--- config.mk ---
export PLATFORM = asap7
export DESIGN_NAME = match_mode_counter_flat
export DESIGN_NICKNAME = d
export VERILOG_FILES = /design/src/rtl/match_mode_counter_if.sv /design/src/rtl/match_mode_counter.sv /design/src/flat_wrapper.sv
export SDC_FILE = /design/constraint.sdc
export NUM_CORES = 1
export LEC_CHECK = 0
export BUFFER_PORTS_ARGS = -buffer_cell BUFx2_ASAP7_75t_R
export CAP_MARGIN = 30
export CORE_MARGIN = 1.2
export CORE_UTILIZATION = 30
export CORNER = BC
export DETAILED_ROUTE_END_ITERATION = 7
export GPL_ROUTABILITY_DRIVEN = 0
export GPL_TIMING_DRIVEN = 0
export PLACE_DENSITY = 0.55
export RECOVER_POWER = 100
export REMOVE_ABC_BUFFERS = 1
export SLEW_MARGIN = 20
export SYNTH_ARGS = -nofsm -noshare
export SYNTH_HDL_FRONTEND = slang
export SYNTH_SLANG_ARGS = --single-unit
--- constraint.sdc ---
# times in ps, capacitances in fF
create_clock -name clk -period 250 [get_ports clk]
set_clock_uncertainty 10 [all_clocks]
set_input_delay 25 -clock clk [delete_from_list [all_inputs] [get_ports clk]]
set_output_delay 25 -clock clk [all_outputs]
set_load 1 [all_outputs]
--- src/rtl/match_mode_counter_if.sv ---
// Command/status bundle for match_mode_counter: the master drives the command
// side and observes the count and terminal-event status.
interface match_mode_counter_if #(
  parameter int WIDTH   = 8,
  parameter int WRAPS_W = 8
);
  logic               en_i;
  logic [2:0]         cmd_i;
  logic [WIDTH-1:0]   load_value_i;
  logic [WIDTH-1:0]   output__;
  logic               at_zero_o;
  logic               at_max_o;
  logic               wrap_o;
  logic [WRAPS_W-1:0] wraps_o;

  modport master (
    output en_i, cmd_i, load_value_i,
    input  output__, at_zero_o, at_max_o, wrap_o, wraps_o
  );

  modport slave (
    input  en_i, cmd_i, load_value_i,
    output output__, at_zero_o, at_max_o, wrap_o, wraps_o
  );
endinterface

--- src/rtl/match_mode_counter.sv ---
// Registered up/down modulo counter driven by a command tag; wraps or clamps
// at 0..MAX and counts wrap/clamp events.
module match_mode_counter #(
  parameter int WIDTH    = 8,
  parameter int MAX      = 255,
  parameter int STEP     = 1,
  parameter int SATURATE = 0,
  parameter int WRAPS_W  = 8
) (
  input  logic                 clk,
  input  logic                 rst_n,
  match_mode_counter_if.slave  bus
);

  typedef enum logic [2:0] {
    CMD_HOLD  = 3'd0,
    CMD_INC   = 3'd1,
    CMD_DEC   = 3'd2,
    CMD_LOAD  = 3'd3,
    CMD_CLEAR = 3'd4
  } cmd_e;

  // Sums and differences are carried at WIDTH+1 bits so MAX = 2**WIDTH-1 cannot overflow.
  localparam logic [WIDTH:0]   MAX_X  = (WIDTH+1)'(MAX);
  localparam logic [WIDTH:0]   STEP_X = (WIDTH+1)'(STEP);
  localparam logic [WIDTH:0]   MOD_X  = (WIDTH+1)'(MAX) + (WIDTH+1)'(1);
  localparam logic [WIDTH-1:0] MAX_W  = WIDTH'(MAX);

  logic [WIDTH-1:0]   count_r;
  logic               wrap_r;
  logic [WRAPS_W-1:0] wraps_r;

  logic [2:0]         cmd_s;
  logic [WIDTH:0]     count_x_s;
  logic [WIDTH:0]     sum_s;
  logic [WIDTH-1:0]   next_s;
  logic               wrap_s;

  // Next-count and wrap-event selection from the qualified command.
  always_comb begin
    cmd_s     = bus.en_i ? bus.cmd_i : CMD_HOLD;
    count_x_s = {1'b0, count_r};
    sum_s     = count_x_s + STEP_X;
    next_s    = count_r;
    wrap_s    = 1'b0;
    case (cmd_s)
      CMD_INC: begin
        if (sum_s <= MAX_X) begin
          next_s = WIDTH'(sum_s);
        end else if (SATURATE != 0) begin
          next_s = MAX_W;
          wrap_s = (count_r != MAX_W);
        end else begin
          next_s = WIDTH'(sum_s - MOD_X);
          wrap_s = 1'b1;
        end
      end
      CMD_DEC: begin
        if (count_x_s >= STEP_X) begin
          next_s = WIDTH'(count_x_s - STEP_X);
        end else if (SATURATE != 0) begin
          next_s = {WIDTH{1'b0}};
          wrap_s = (count_r != {WIDTH{1'b0}});
        end else begin
          next_s = WIDTH'(count_x_s + MOD_X - STEP_X);
          wrap_s = 1'b1;
        end
      end
      CMD_LOAD: begin
        if ({1'b0, bus.load_value_i} <= MAX_X) begin
          next_s = bus.load_value_i;
        end else begin
          next_s = MAX_W;
        end
      end
      CMD_CLEAR: begin
        next_s = {WIDTH{1'b0}};
      end
      default: begin
        next_s = count_r;
        wrap_s = 1'b0;
      end
    endcase
  end

  // Count, event pulse and event tally registers; the tally survives CLEAR.
  always_ff @(posedge clk or negedge rst_n) begin
    if (!rst_n) begin
      count_r <= {WIDTH{1'b0}};
      wrap_r  <= 1'b0;
      wraps_r <= {WRAPS_W{1'b0}};
    end else begin
      count_r <= next_s;
      wrap_r  <= wrap_s;
      if (wrap_s) begin
        wraps_r <= wraps_r + WRAPS_W'(1);
      end else begin
        wraps_r <= wraps_r;
      end
    end
  end

  assign bus.output__  = count_r;
  assign bus.at_zero_o = (count_r == {WIDTH{1'b0}});
  assign bus.at_max_o  = (count_r == MAX_W);
  assign bus.wrap_o    = wrap_r;
  assign bus.wraps_o   = wraps_r;

endmodule

--- src/flat_wrapper.sv ---
// flat-port wrapper written by rule: the top's interface ports become plain ports
module match_mode_counter_flat 
#(
  parameter int WIDTH    = 8,
  parameter int MAX      = 255,
  parameter int STEP     = 1,
  parameter int SATURATE = 0,
  parameter int WRAPS_W  = 8
)
  (clk, rst_n, bus_en_i, bus_cmd_i, bus_load_value_i, bus_output__, bus_at_zero_o, bus_at_max_o, bus_wrap_o, bus_wraps_o);
  match_mode_counter_if #(.WIDTH(WIDTH), .WRAPS_W(WRAPS_W)) bus_i ();
  input  logic clk;
  input  logic rst_n;
  input wire logic [$bits(bus_i.en_i)-1:0] bus_en_i;
  input wire logic [$bits(bus_i.cmd_i)-1:0] bus_cmd_i;
  input wire logic [$bits(bus_i.load_value_i)-1:0] bus_load_value_i;
  output wire logic [$bits(bus_i.output__)-1:0] bus_output__;
  output wire logic [$bits(bus_i.at_zero_o)-1:0] bus_at_zero_o;
  output wire logic [$bits(bus_i.at_max_o)-1:0] bus_at_max_o;
  output wire logic [$bits(bus_i.wrap_o)-1:0] bus_wrap_o;
  output wire logic [$bits(bus_i.wraps_o)-1:0] bus_wraps_o;
  assign bus_i.en_i = bus_en_i;
  assign bus_i.cmd_i = bus_cmd_i;
  assign bus_i.load_value_i = bus_load_value_i;
  assign bus_output__ = bus_i.output__;
  assign bus_at_zero_o = bus_i.at_zero_o;
  assign bus_at_max_o = bus_i.at_max_o;
  assign bus_wrap_o = bus_i.wrap_o;
  assign bus_wraps_o = bus_i.wraps_o;
  match_mode_counter #(.WIDTH(WIDTH), .MAX(MAX), .STEP(STEP), .SATURATE(SATURATE), .WRAPS_W(WRAPS_W)) u_core (.clk(clk), .rst_n(rst_n), .bus(bus_i));
endmodule
==> flow_metrics.env, run 1 <==
export IMPL_tns_ps=0
export IMPL_grt_max_degree=13
export IMPL_ys_seq_area_share_pct=35.0
export IMPL_synth_xor_area_share_pct=7.05
export IMPL_cp_slowest_cell="DFFASRHQNx1"
export IMPL_fin_util_pct=39.0
export IMPL_path_common_cell="OR3x2"
export IMPL_m2Wirelength_um=148
export IMPL_syn_to_final_growth_pct=24.5
export IMPL_core_area_um2=58.8
export IMPL_rows=28
export IMPL_crit_path_start_kind="register"
export IMPL_end_kind="register"
export IMPL_finalPower_uw=282
export IMPL_dp_final_hpwl_um=306
export IMPL_wl_um=398
export IMPL_highest_layer="M5"
export IMPL_path_class="register to register"
export IMPL_placedCellCount=236
export IMPL_synth_cell_types=32
export IMPL_drcViolationCount=0
export IMPL_maxCapViolCount=0
export IMPL_cts_sinks=17
export IMPL_tightest_slew_ps=59.5
export IMPL_m4_length_um=37
export IMPL_holdBufCountCts=4
export IMPL_grt_pass1_wl_um=635
export IMPL_final_max_slew_viol_count=0
export IMPL_syn_cell_area_um2=18.4
export IMPL_status="completed"
export IMPL_fmax_mhz=4160
export IMPL_worst_slack_ps=9.46
export IMPL_worst_path_max_fanout=7
export IMPL_fin_crit_sh_pct=96.2
export IMPL_finalNetCount=203
export IMPL_placed_area_um2=22.4
export IMPL_irDropWorstVdd_v=0.00237
export IMPL_ys_ff_latch=17
export IMPL_place_ws_ps=14.1
export IMPL_maxSlewHeadroom_pct=81.4
export IMPL_cts_buffers=3
export IMPL_diodes=0
export IMPL_fin_crit_ps=241
export IMPL_cts_resized=0
export IMPL_post_cts_setup_buffers=0
export IMPL_portBuffers=32
export IMPL_hold_viol=0
export IMPL_stdcell_count=244
export IMPL_synth_simple_area_share_pct=24.9
export IMPL_wl_per_cell_um=1.63
export IMPL_viasPerCell=5.99
export IMPL_postRouteAntennaNets=0
export IMPL_clk_latency_ps=33
export IMPL_synth_adder_area_share_pct=0
export IMPL_grt_usage_pct=4.82
export IMPL_hp_class="input port to register"
export IMPL_leakagePower_nw=12.6
export IMPL_avgSynthCellArea_um2=0.132
export IMPL_clk_pin_slew_ps=24
export IMPL_routed_via_count=1461
export IMPL_cts_htree_levels=1
export IMPL_dieArea_um2=105
export IMPL_final_common_cell="BUFx2"
export IMPL_ctsRootBufferMaster="BUFx2"
export IMPL_drtIter0Drc=27
export IMPL_final_area_um2=22.9
export IMPL_slowest_delay_ps=63
export IMPL_io_pins=33
export IMPL_arrival_ps=253
export IMPL_cts_tree="built"
export IMPL_start_util_pct=31.3
export IMPL_firstDrtPassIters=2
export IMPL_overflow=0
export IMPL_route_m3_wl_um=198
export IMPL_drive_gt1_share_pct=42.6
export IMPL_synthCells=140
export IMPL_die_h_um=10.2
export IMPL_grt_pass1_vias=1405
export IMPL_synth_warnings=1
export IMPL_cts_buffer_depth=2
export IMPL_setup_viol=0
export IMPL_fp_dieW_um=10.2
export IMPL_p_per_area_mw_per_mm2=12300
export IMPL_path_cells="OR3x1, OR3x2, OA33x2, OR3x2, XNOR2x1"
export IMPL_synth_compound_area_share_pct=23.8
export IMPL_layout_common_cells="BUFx2 (40), INVx1 (22), DFFASRHQNx1 (17), TIEHIx1 (17), OA21x2 (13)"
export IMPL_whs_ps=5.15
export IMPL_synth_comb_area_leader="simple AND/OR/NAND/NOR gates"
export IMPL_rsz0062_at_grt="no"
export IMPL_cp_required_ps=263
## cells in the mapped netlist, drive strengths merged
cell	count	area [µm²]
AO32	2	0.233
AO222	3	0.525
AOI21	2	0.233
OR2	5	0.437
NOR3	3	0.481
AND2	5	0.437
AND4	3	0.321
OA211	3	0.350
AO22	1	0.131
OA33	1	0.146
INV	22	0.962
AOI22	2	0.292
NAND3	1	0.160
AO21	5	0.437
OR3	9	0.831
DFFASRHQN	17	6.44
BUF	8	0.714
NAND2	5	0.437
AND5	1	0.117
OR4	3	0.306
AND3	4	0.350
TIEHI	1	0.0437
AO221	4	0.583
OA21	13	1.33
OAI21	1	0.117
NOR2	8	0.700
XNOR2	8	1.30
## worst max-delay path: cells and delay by family, from the launching register on
| kind | cells | cell delay [ps] |
|---|---|---|
| AND/OR/NAND/NOR | 3 | 104 |
| flip-flops | 1 | 63 |
| AO/OA/AOI/OAI | 1 | 40 |
| XOR/XNOR | 1 | 9 |
## report_power, final
group          total [mW]  internal [mW]  leakage, nW  switching [mW]
Clock              0.0549         0.0214        0.174          0.0335
Combinational       0.112         0.0620         10.5          0.0504
Sequential          0.115         0.0936         1.96          0.0213
## layout make-up
cell class	instances	area, µm²
repair buffers	36	2.62
fillers	340	35.9
well taps	56	1.63
flip-flops and latches	17	6.44
multi-input cells	92	10.2
inverters	22	0.962
tie cells	17	0.744
clock buffers	4	0.292
## metal layers
layer  up-vias  global-route usage, %
M1         565                      -
M6           0                      0
M5           0                   1.65
M3          77                   10.1
M4          18                   2.11
M2         801                   9.54
M7           -                      0
## path summary, 6_finish.rpt
check | startpoint | end | slack (ps) | depth (start not counted)
worst max-delay path | u_core.bus.output__[1] | u_core.bus.wraps_o[7] | 9 | 5
worst min-delay path | bus_en_i | u_core.bus.output__[0] | 5 | 3
worst max register to register | u_core.bus.output__[1] | u_core.bus.wraps_o[7] | 9 | 5
worst min register to register | u_core.bus.wraps_o[7] | u_core.bus.wraps_o[7] | 32 | 2
max in group asynchronous | rst_n | u_core.bus.wraps_o[4] | 178 | 5
min in group asynchronous | rst_n | u_core.bus.wraps_o[0] | 10 | 4
## kinds of logic (layout without fill, tap and decap cells)
| family | Yosys count | in the layout |
|---|---|---|
| and+or+nand+nor | 47 | 47 |
| AOI/OAI and AO/OA | 37 | 37 |
| buffers and inverters | 30 | 62 |
| DFF | 17 | 17 |
| xor gates and xnor gates | 8 | 8 |
| other | 1 | 17 |
## state kept, by name, summed over array words and instances (netlist names)
signal               flops
u_core.bus.wraps_o       8
u_core.bus.output__      8
u_core.bus.wrap_o        1
Note: power is estimated with default switching activity, not from simulation.
==> run 2, diff against run 1 <==
--- a/config.mk
+++ b/config.mk
@@ -8,12 +8,12 @@
 export BUFFER_PORTS_ARGS = -buffer_cell BUFx2_ASAP7_75t_R
 export CAP_MARGIN = 30
 export CORE_MARGIN = 1.2
-export CORE_UTILIZATION = 30
+export CORE_UTILIZATION = 54
 export CORNER = BC
 export DETAILED_ROUTE_END_ITERATION = 7
 export GPL_ROUTABILITY_DRIVEN = 0
 export GPL_TIMING_DRIVEN = 0
-export PLACE_DENSITY = 0.55
+export PLACE_DENSITY = 0.85
 export RECOVER_POWER = 100
 export REMOVE_ABC_BUFFERS = 1
 export SLEW_MARGIN = 20
==> run 2 against run 1 <==
  * Die area shrank 35%
  * Routed wire length shrank 5.5%
  * Critical endpoint unchanged
  * Critical path depth is the same
  * Largest power group unchanged
==> flow_metrics.env, run 2 (synthesis gave the netlist of run 1 again) <==
export IMPL_hp_class="input port to register"
export IMPL_grt_pass1_vias=1417
export IMPL_viasPerCell=6.25
export IMPL_cts_resized=0
export IMPL_rsz0062_at_grt="no"
export IMPL_finalPower_uw=281
export IMPL_drtIter0Drc=29
export IMPL_cts_tree="built"
export IMPL_final_common_cell="BUFx2"
export IMPL_postRouteAntennaNets=0
export IMPL_path_class="register to register"
export IMPL_slowest_delay_ps=61
export IMPL_path_common_cell="OR3x2"
export IMPL_post_cts_setup_buffers=0
export IMPL_grt_pass1_wl_um=603
export IMPL_core_area_um2=32.8
export IMPL_path_buf_inv=0
export IMPL_p_int_uw=177
export IMPL_placedCellCount=222
export IMPL_routed_via_count=1426
export IMPL_fmax_mhz=4180
export IMPL_final_max_slew_viol_count=0
export IMPL_final_area_um2=22.4
export IMPL_power_switching_uw=104
export IMPL_cp_required_ps=260
export IMPL_wl_per_cell_um=1.65
export IMPL_critical_path_top_delay_family="simple AND/OR/NAND/NOR gates"
export IMPL_switching_share_pct=37.1
export IMPL_arrival_ps=249
export IMPL_status="completed"
export IMPL_wl_um=376
export IMPL_fp_dieW_um=8.24
export IMPL_syn_to_final_growth_pct=21.5
export IMPL_p_clk_share_pct=18.8
export IMPL_cp_slowest_cell="DFFASRHQNx1"
export IMPL_fin_util_pct=68.3
export IMPL_clk_latency_ps=32
export IMPL_tightest_slew_ps=58.3
export IMPL_m2Wirelength_um=119
export IMPL_m4_length_um=24
export IMPL_layout_common_cells="BUFx2 (38), INVx1 (22), DFFASRHQNx1 (17), TIEHIx1 (17), OA21x2 (13)"
export IMPL_cts_htree_levels=1
export IMPL_die_h_um=8.24
export IMPL_irDropWorstVdd_v=0.00741
export IMPL_dieArea_um2=67.9
export IMPL_path_cells="OR3x1, OR3x2, OA33x2, OR3x2, XNOR2x1"
export IMPL_portBuffers=32
export IMPL_drcViolationCount=0
export IMPL_grt_max_degree=18
export IMPL_cts_buffers=3
export IMPL_route_m3_wl_um=210
export IMPL_ctsRootBufferMaster="BUFx2"
export IMPL_placed_area_um2=22.0
export IMPL_start_util_pct=56.2
export IMPL_pwr_share_comb_pct=40.2
export IMPL_firstDrtPassIters=3
export IMPL_setup_viol=0
export IMPL_stdcell_count=228
export IMPL_overflow=0
export IMPL_cts_buffer_depth=2
export IMPL_pwr_share_seq_pct=41.0
export IMPL_leakagePower_nw=12.5
export IMPL_crit_path_start_kind="register"
export IMPL_diodes=0
export IMPL_p_per_area_mw_per_mm2=12500
export IMPL_io_pins=33
export IMPL_hold_viol=0
export IMPL_fin_crit_ps=239
export IMPL_cts_sinks=17
export IMPL_worst_path_max_fanout=7
export IMPL_end_kind="register"
export IMPL_drive_gt1_share_pct=41.9
export IMPL_tns_ps=0
export IMPL_dp_final_hpwl_um=304
export IMPL_fin_crit_sh_pct=95.7
export IMPL_holdBufCountCts=2
export IMPL_maxSlewHeadroom_pct=81.8
export IMPL_grt_usage_pct=6.81
export IMPL_rows=21
export IMPL_finalNetCount=201
export IMPL_maxCapViolCount=0
export IMPL_clk_pin_slew_ps=21
[run 2: final cells by class]
| class | count | area (µm²) |
|---|---|---|
| fill | 193 | 10.4 |
| multi-input combinational | 92 | 10.2 |
| sequential | 17 | 6.44 |
| timing repair buffer | 34 | 2.48 |
| tap | 42 | 1.22 |
| inverter | 22 | 0.962 |
| tie | 17 | 0.744 |
| clock buffer | 4 | 0.292 |
[run 2: metal layers]
layer	global-route usage, %	up-vias	share of wire (%)
M4	1.28	24	6.4
M3	15.8	72	56
M6	0	0	0
M5	3.04	0	5.9
M7	0	-	0
M1	-	560	-
M2	12.7	770	32
[run 2: worst reg2reg max path: cells and delay by family, from the launching register on]
kind             cells  stage delay (ps)
XOR/XNOR             1               10
AND/OR/NAND/NOR      3              104
AO/OA/AOI/OAI        1               41
flip-flops           1               61
[run 2: final timing paths]
path                                             start                     end  slack [ps]  cells after the start
worst max register to register  u_core.bus.output__[1]   u_core.bus.wraps_o[7]          11                      5
worst min register to register   u_core.bus.wraps_o[7]   u_core.bus.wraps_o[7]          32                      2
worst min-delay path                          bus_en_i  u_core.bus.output__[0]           6                      3
max in group asynchronous                        rst_n  u_core.bus.output__[3]         207                      3
worst max-delay path            u_core.bus.output__[1]   u_core.bus.wraps_o[7]          11                      5
min in group asynchronous                        rst_n  u_core.bus.output__[7]           8                      3
[run 2: metrics by stage]
stage	setup slack [ps]	hold slack, ps
after floorplan	24.2	-1.90
after global placement	17.1	22.0
after detailed placement	16.4	22.3
after CTS	13.3	5.43
after global routing	4.56	5.78
final	10.9	5.60
[run 2: power by group through the flow]
stage	clock network (mW)	registers [mW]	logic (mW)
finish	0.0528	0.115	0.113
global route	0.0555	0.116	0.119
CTS	0.0533	0.115	0.113
detailed placement	0	0.117	0.112
global placement	0	0.117	0.110
floorplan	0	0.115	0.0844
==> run 3, diff against run 2 <==
--- a/config.mk
+++ b/config.mk
@@ -7,7 +7,7 @@
 export LEC_CHECK = 0
 export BUFFER_PORTS_ARGS = -buffer_cell BUFx2_ASAP7_75t_R
 export CAP_MARGIN = 30
-export CORE_MARGIN = 1.2
+export CORE_MARGIN = 2
 export CORE_UTILIZATION = 54
 export CORNER = BC
 export DETAILED_ROUTE_END_ITERATION = 7
==> run 3 against run 2 <==
  * Critical path depth unchanged
  * Sequential share of layout area unchanged
  * Register-to-register slack worse by 2 ps
  * Clock power up 1%
  * Design area unchanged
  * Via count up 1.8%
  * Die area up 43%
  * Combinational power about the same
  * Count of clock-buffer cells in the layout unchanged
  * Utilization unchanged
  * Global-route usage down 1.9 points
  * Critical path type unchanged
  * Largest cell class unchanged
  * Largest power group unchanged
  * Highest routed layer unchanged
==> flow_metrics.env, run 3 (synthesis gave the netlist of run 1 again) <==
export IMPL_final_max_slew_viol_count=0
export IMPL_tns_ps=0
export IMPL_cts_htree_levels=1
export IMPL_firstDrtPassIters=4
export IMPL_finalNetCount=201
export IMPL_cts_buffer_depth=2
export IMPL_drcViolationCount=0
export IMPL_routed_via_count=1452
export IMPL_crit_path_start_kind="register"
export IMPL_path_class="register to register"
export IMPL_portBuffers=32
export IMPL_seq_area_um2=6.44
export IMPL_hp_class="input port to register"
export IMPL_slowest_delay_ps=62
export IMPL_drtIter0Drc=34
export IMPL_grt_usage_pct=4.90
export IMPL_cts_buffers=3
export IMPL_clk_pin_slew_ps=22
export IMPL_viasPerCell=6.37
export IMPL_dieArea_um2=96.8
export IMPL_critical_path_top_delay_family="simple AND/OR/NAND/NOR gates"
export IMPL_fin_crit_ps=241
export IMPL_overflow=0
export IMPL_grt_pass1_wl_um=634
export IMPL_worst_slack_ps=9.01
export IMPL_placedCellCount=222
export IMPL_grt_pass1_vias=1425
export IMPL_drive_gt1_share_pct=41.9
export IMPL_path_buf_inv=0
export IMPL_clk_latency_ps=33
export IMPL_ctsRootBufferMaster="BUFx2"
export IMPL_fmax_mhz=4150
export IMPL_place_ws_ps=15.6
export IMPL_diodes=0
export IMPL_end_kind="register"
export IMPL_core_area_um2=32.8
export IMPL_path_common_cell="OR3x2"
export IMPL_final_common_cell="BUFx2"
export IMPL_die_h_um=9.84
export IMPL_fp_dieW_um=9.84
export IMPL_syn_to_final_growth_pct=21.5
export IMPL_layout_common_cells="BUFx2 (38), INVx1 (22), DFFASRHQNx1 (17), TIEHIx1 (17), OA21x2 (13)"
export IMPL_leakagePower_nw=12.5
export IMPL_cts_resized=0
export IMPL_dp_final_hpwl_um=319
export IMPL_cp_required_ps=260
export IMPL_setup_viol=0
export IMPL_rsz0062_at_grt="no"
export IMPL_io_pins=33
export IMPL_postRouteAntennaNets=0
export IMPL_cts_tree="built"
export IMPL_wl_um=392
export IMPL_start_util_pct=56.2
export IMPL_fin_crit_sh_pct=96.4
export IMPL_rows=21
export IMPL_fin_util_pct=68.3
export IMPL_multi_input_area_um2=10.2
export IMPL_maxCapViolCount=0
export IMPL_stdcell_count=228
export IMPL_whs_ps=4.58
export IMPL_arrival_ps=251
export IMPL_wl_per_cell_um=1.72
export IMPL_cts_sinks=17
export IMPL_finalPower_uw=280
export IMPL_maxSlewHeadroom_pct=82.3
export IMPL_worst_path_max_fanout=7
export IMPL_path_cells="OR3x1, OR3x2, OA33x2, OR3x2, XNOR2x1"
export IMPL_tightest_slew_ps=56.5
export IMPL_fillerInstances=182
export IMPL_status="completed"
export IMPL_final_area_um2=22.4
export IMPL_p_per_area_mw_per_mm2=12500
export IMPL_irDropWorstVdd_v=0.00726
export IMPL_hold_viol=0
export IMPL_placed_area_um2=22.0
export IMPL_cp_slowest_cell="DFFASRHQNx1"
export IMPL_grt_max_degree=18
-- run 3: cell counts in the layout (fill, tap and decap cells not counted) --
Identical to the previous run, type by type.
-- run 3: worst paths after layout --
check	startpoint	to	slack, ps	cells past startpoint
setup / recovery	u_core.bus.output__[1]	u_core.bus.wraps_o[7]	9	5
hold / removal	bus_en_i	u_core.bus.output__[0]	5	3
setup reg to reg	u_core.bus.output__[1]	u_core.bus.wraps_o[7]	9	5
hold reg to reg	u_core.bus.wraps_o[7]	u_core.bus.wraps_o[7]	33	2
max in group asynchronous	rst_n	u_core.bus.wraps_o[6]	209	3
min in group asynchronous	rst_n	u_core.bus.output__[7]	9	3
-- run 3: final cells by class --
class	count	share of cell area, %
timing repair buffer	34	11.1
inverter	22	4.30
multi-input combinational	92	45.7
tap	42	5.47
tie	17	3.32
clock buffer	4	1.30
sequential	17	28.8
-- run 3: routing by layer --
| layer | vias up | global-route usage [%] | wire (µm) |
|---|---|---|---|
| M6 | 0 | 0 | 0 |
| M4 | 23 | 1.69 | 48 |
| M1 | 560 | - | - |
| M2 | 747 | 8.69 | 111 |
| M3 | 122 | 11.3 | 214 |
| M7 | - | 0 | 0 |
| M5 | 0 | 1.93 | 18 |
-- run 3: repair_timing --
action,4_1_cts,5_1_grt
endpoints found under the hold margin,17,0
setup buffers,0,0
hold buffers,2,0
-- run 3: report_power, final --
part	internal, mW	switching [mW]
clock network	0.0214	0.0321
logic	0.0614	0.0508
registers	0.0936	0.0209
-- run 3: worst min-delay path: stages --
cell and delay (ps):
BUFx2 14, AO32x1 17, INVx1 5
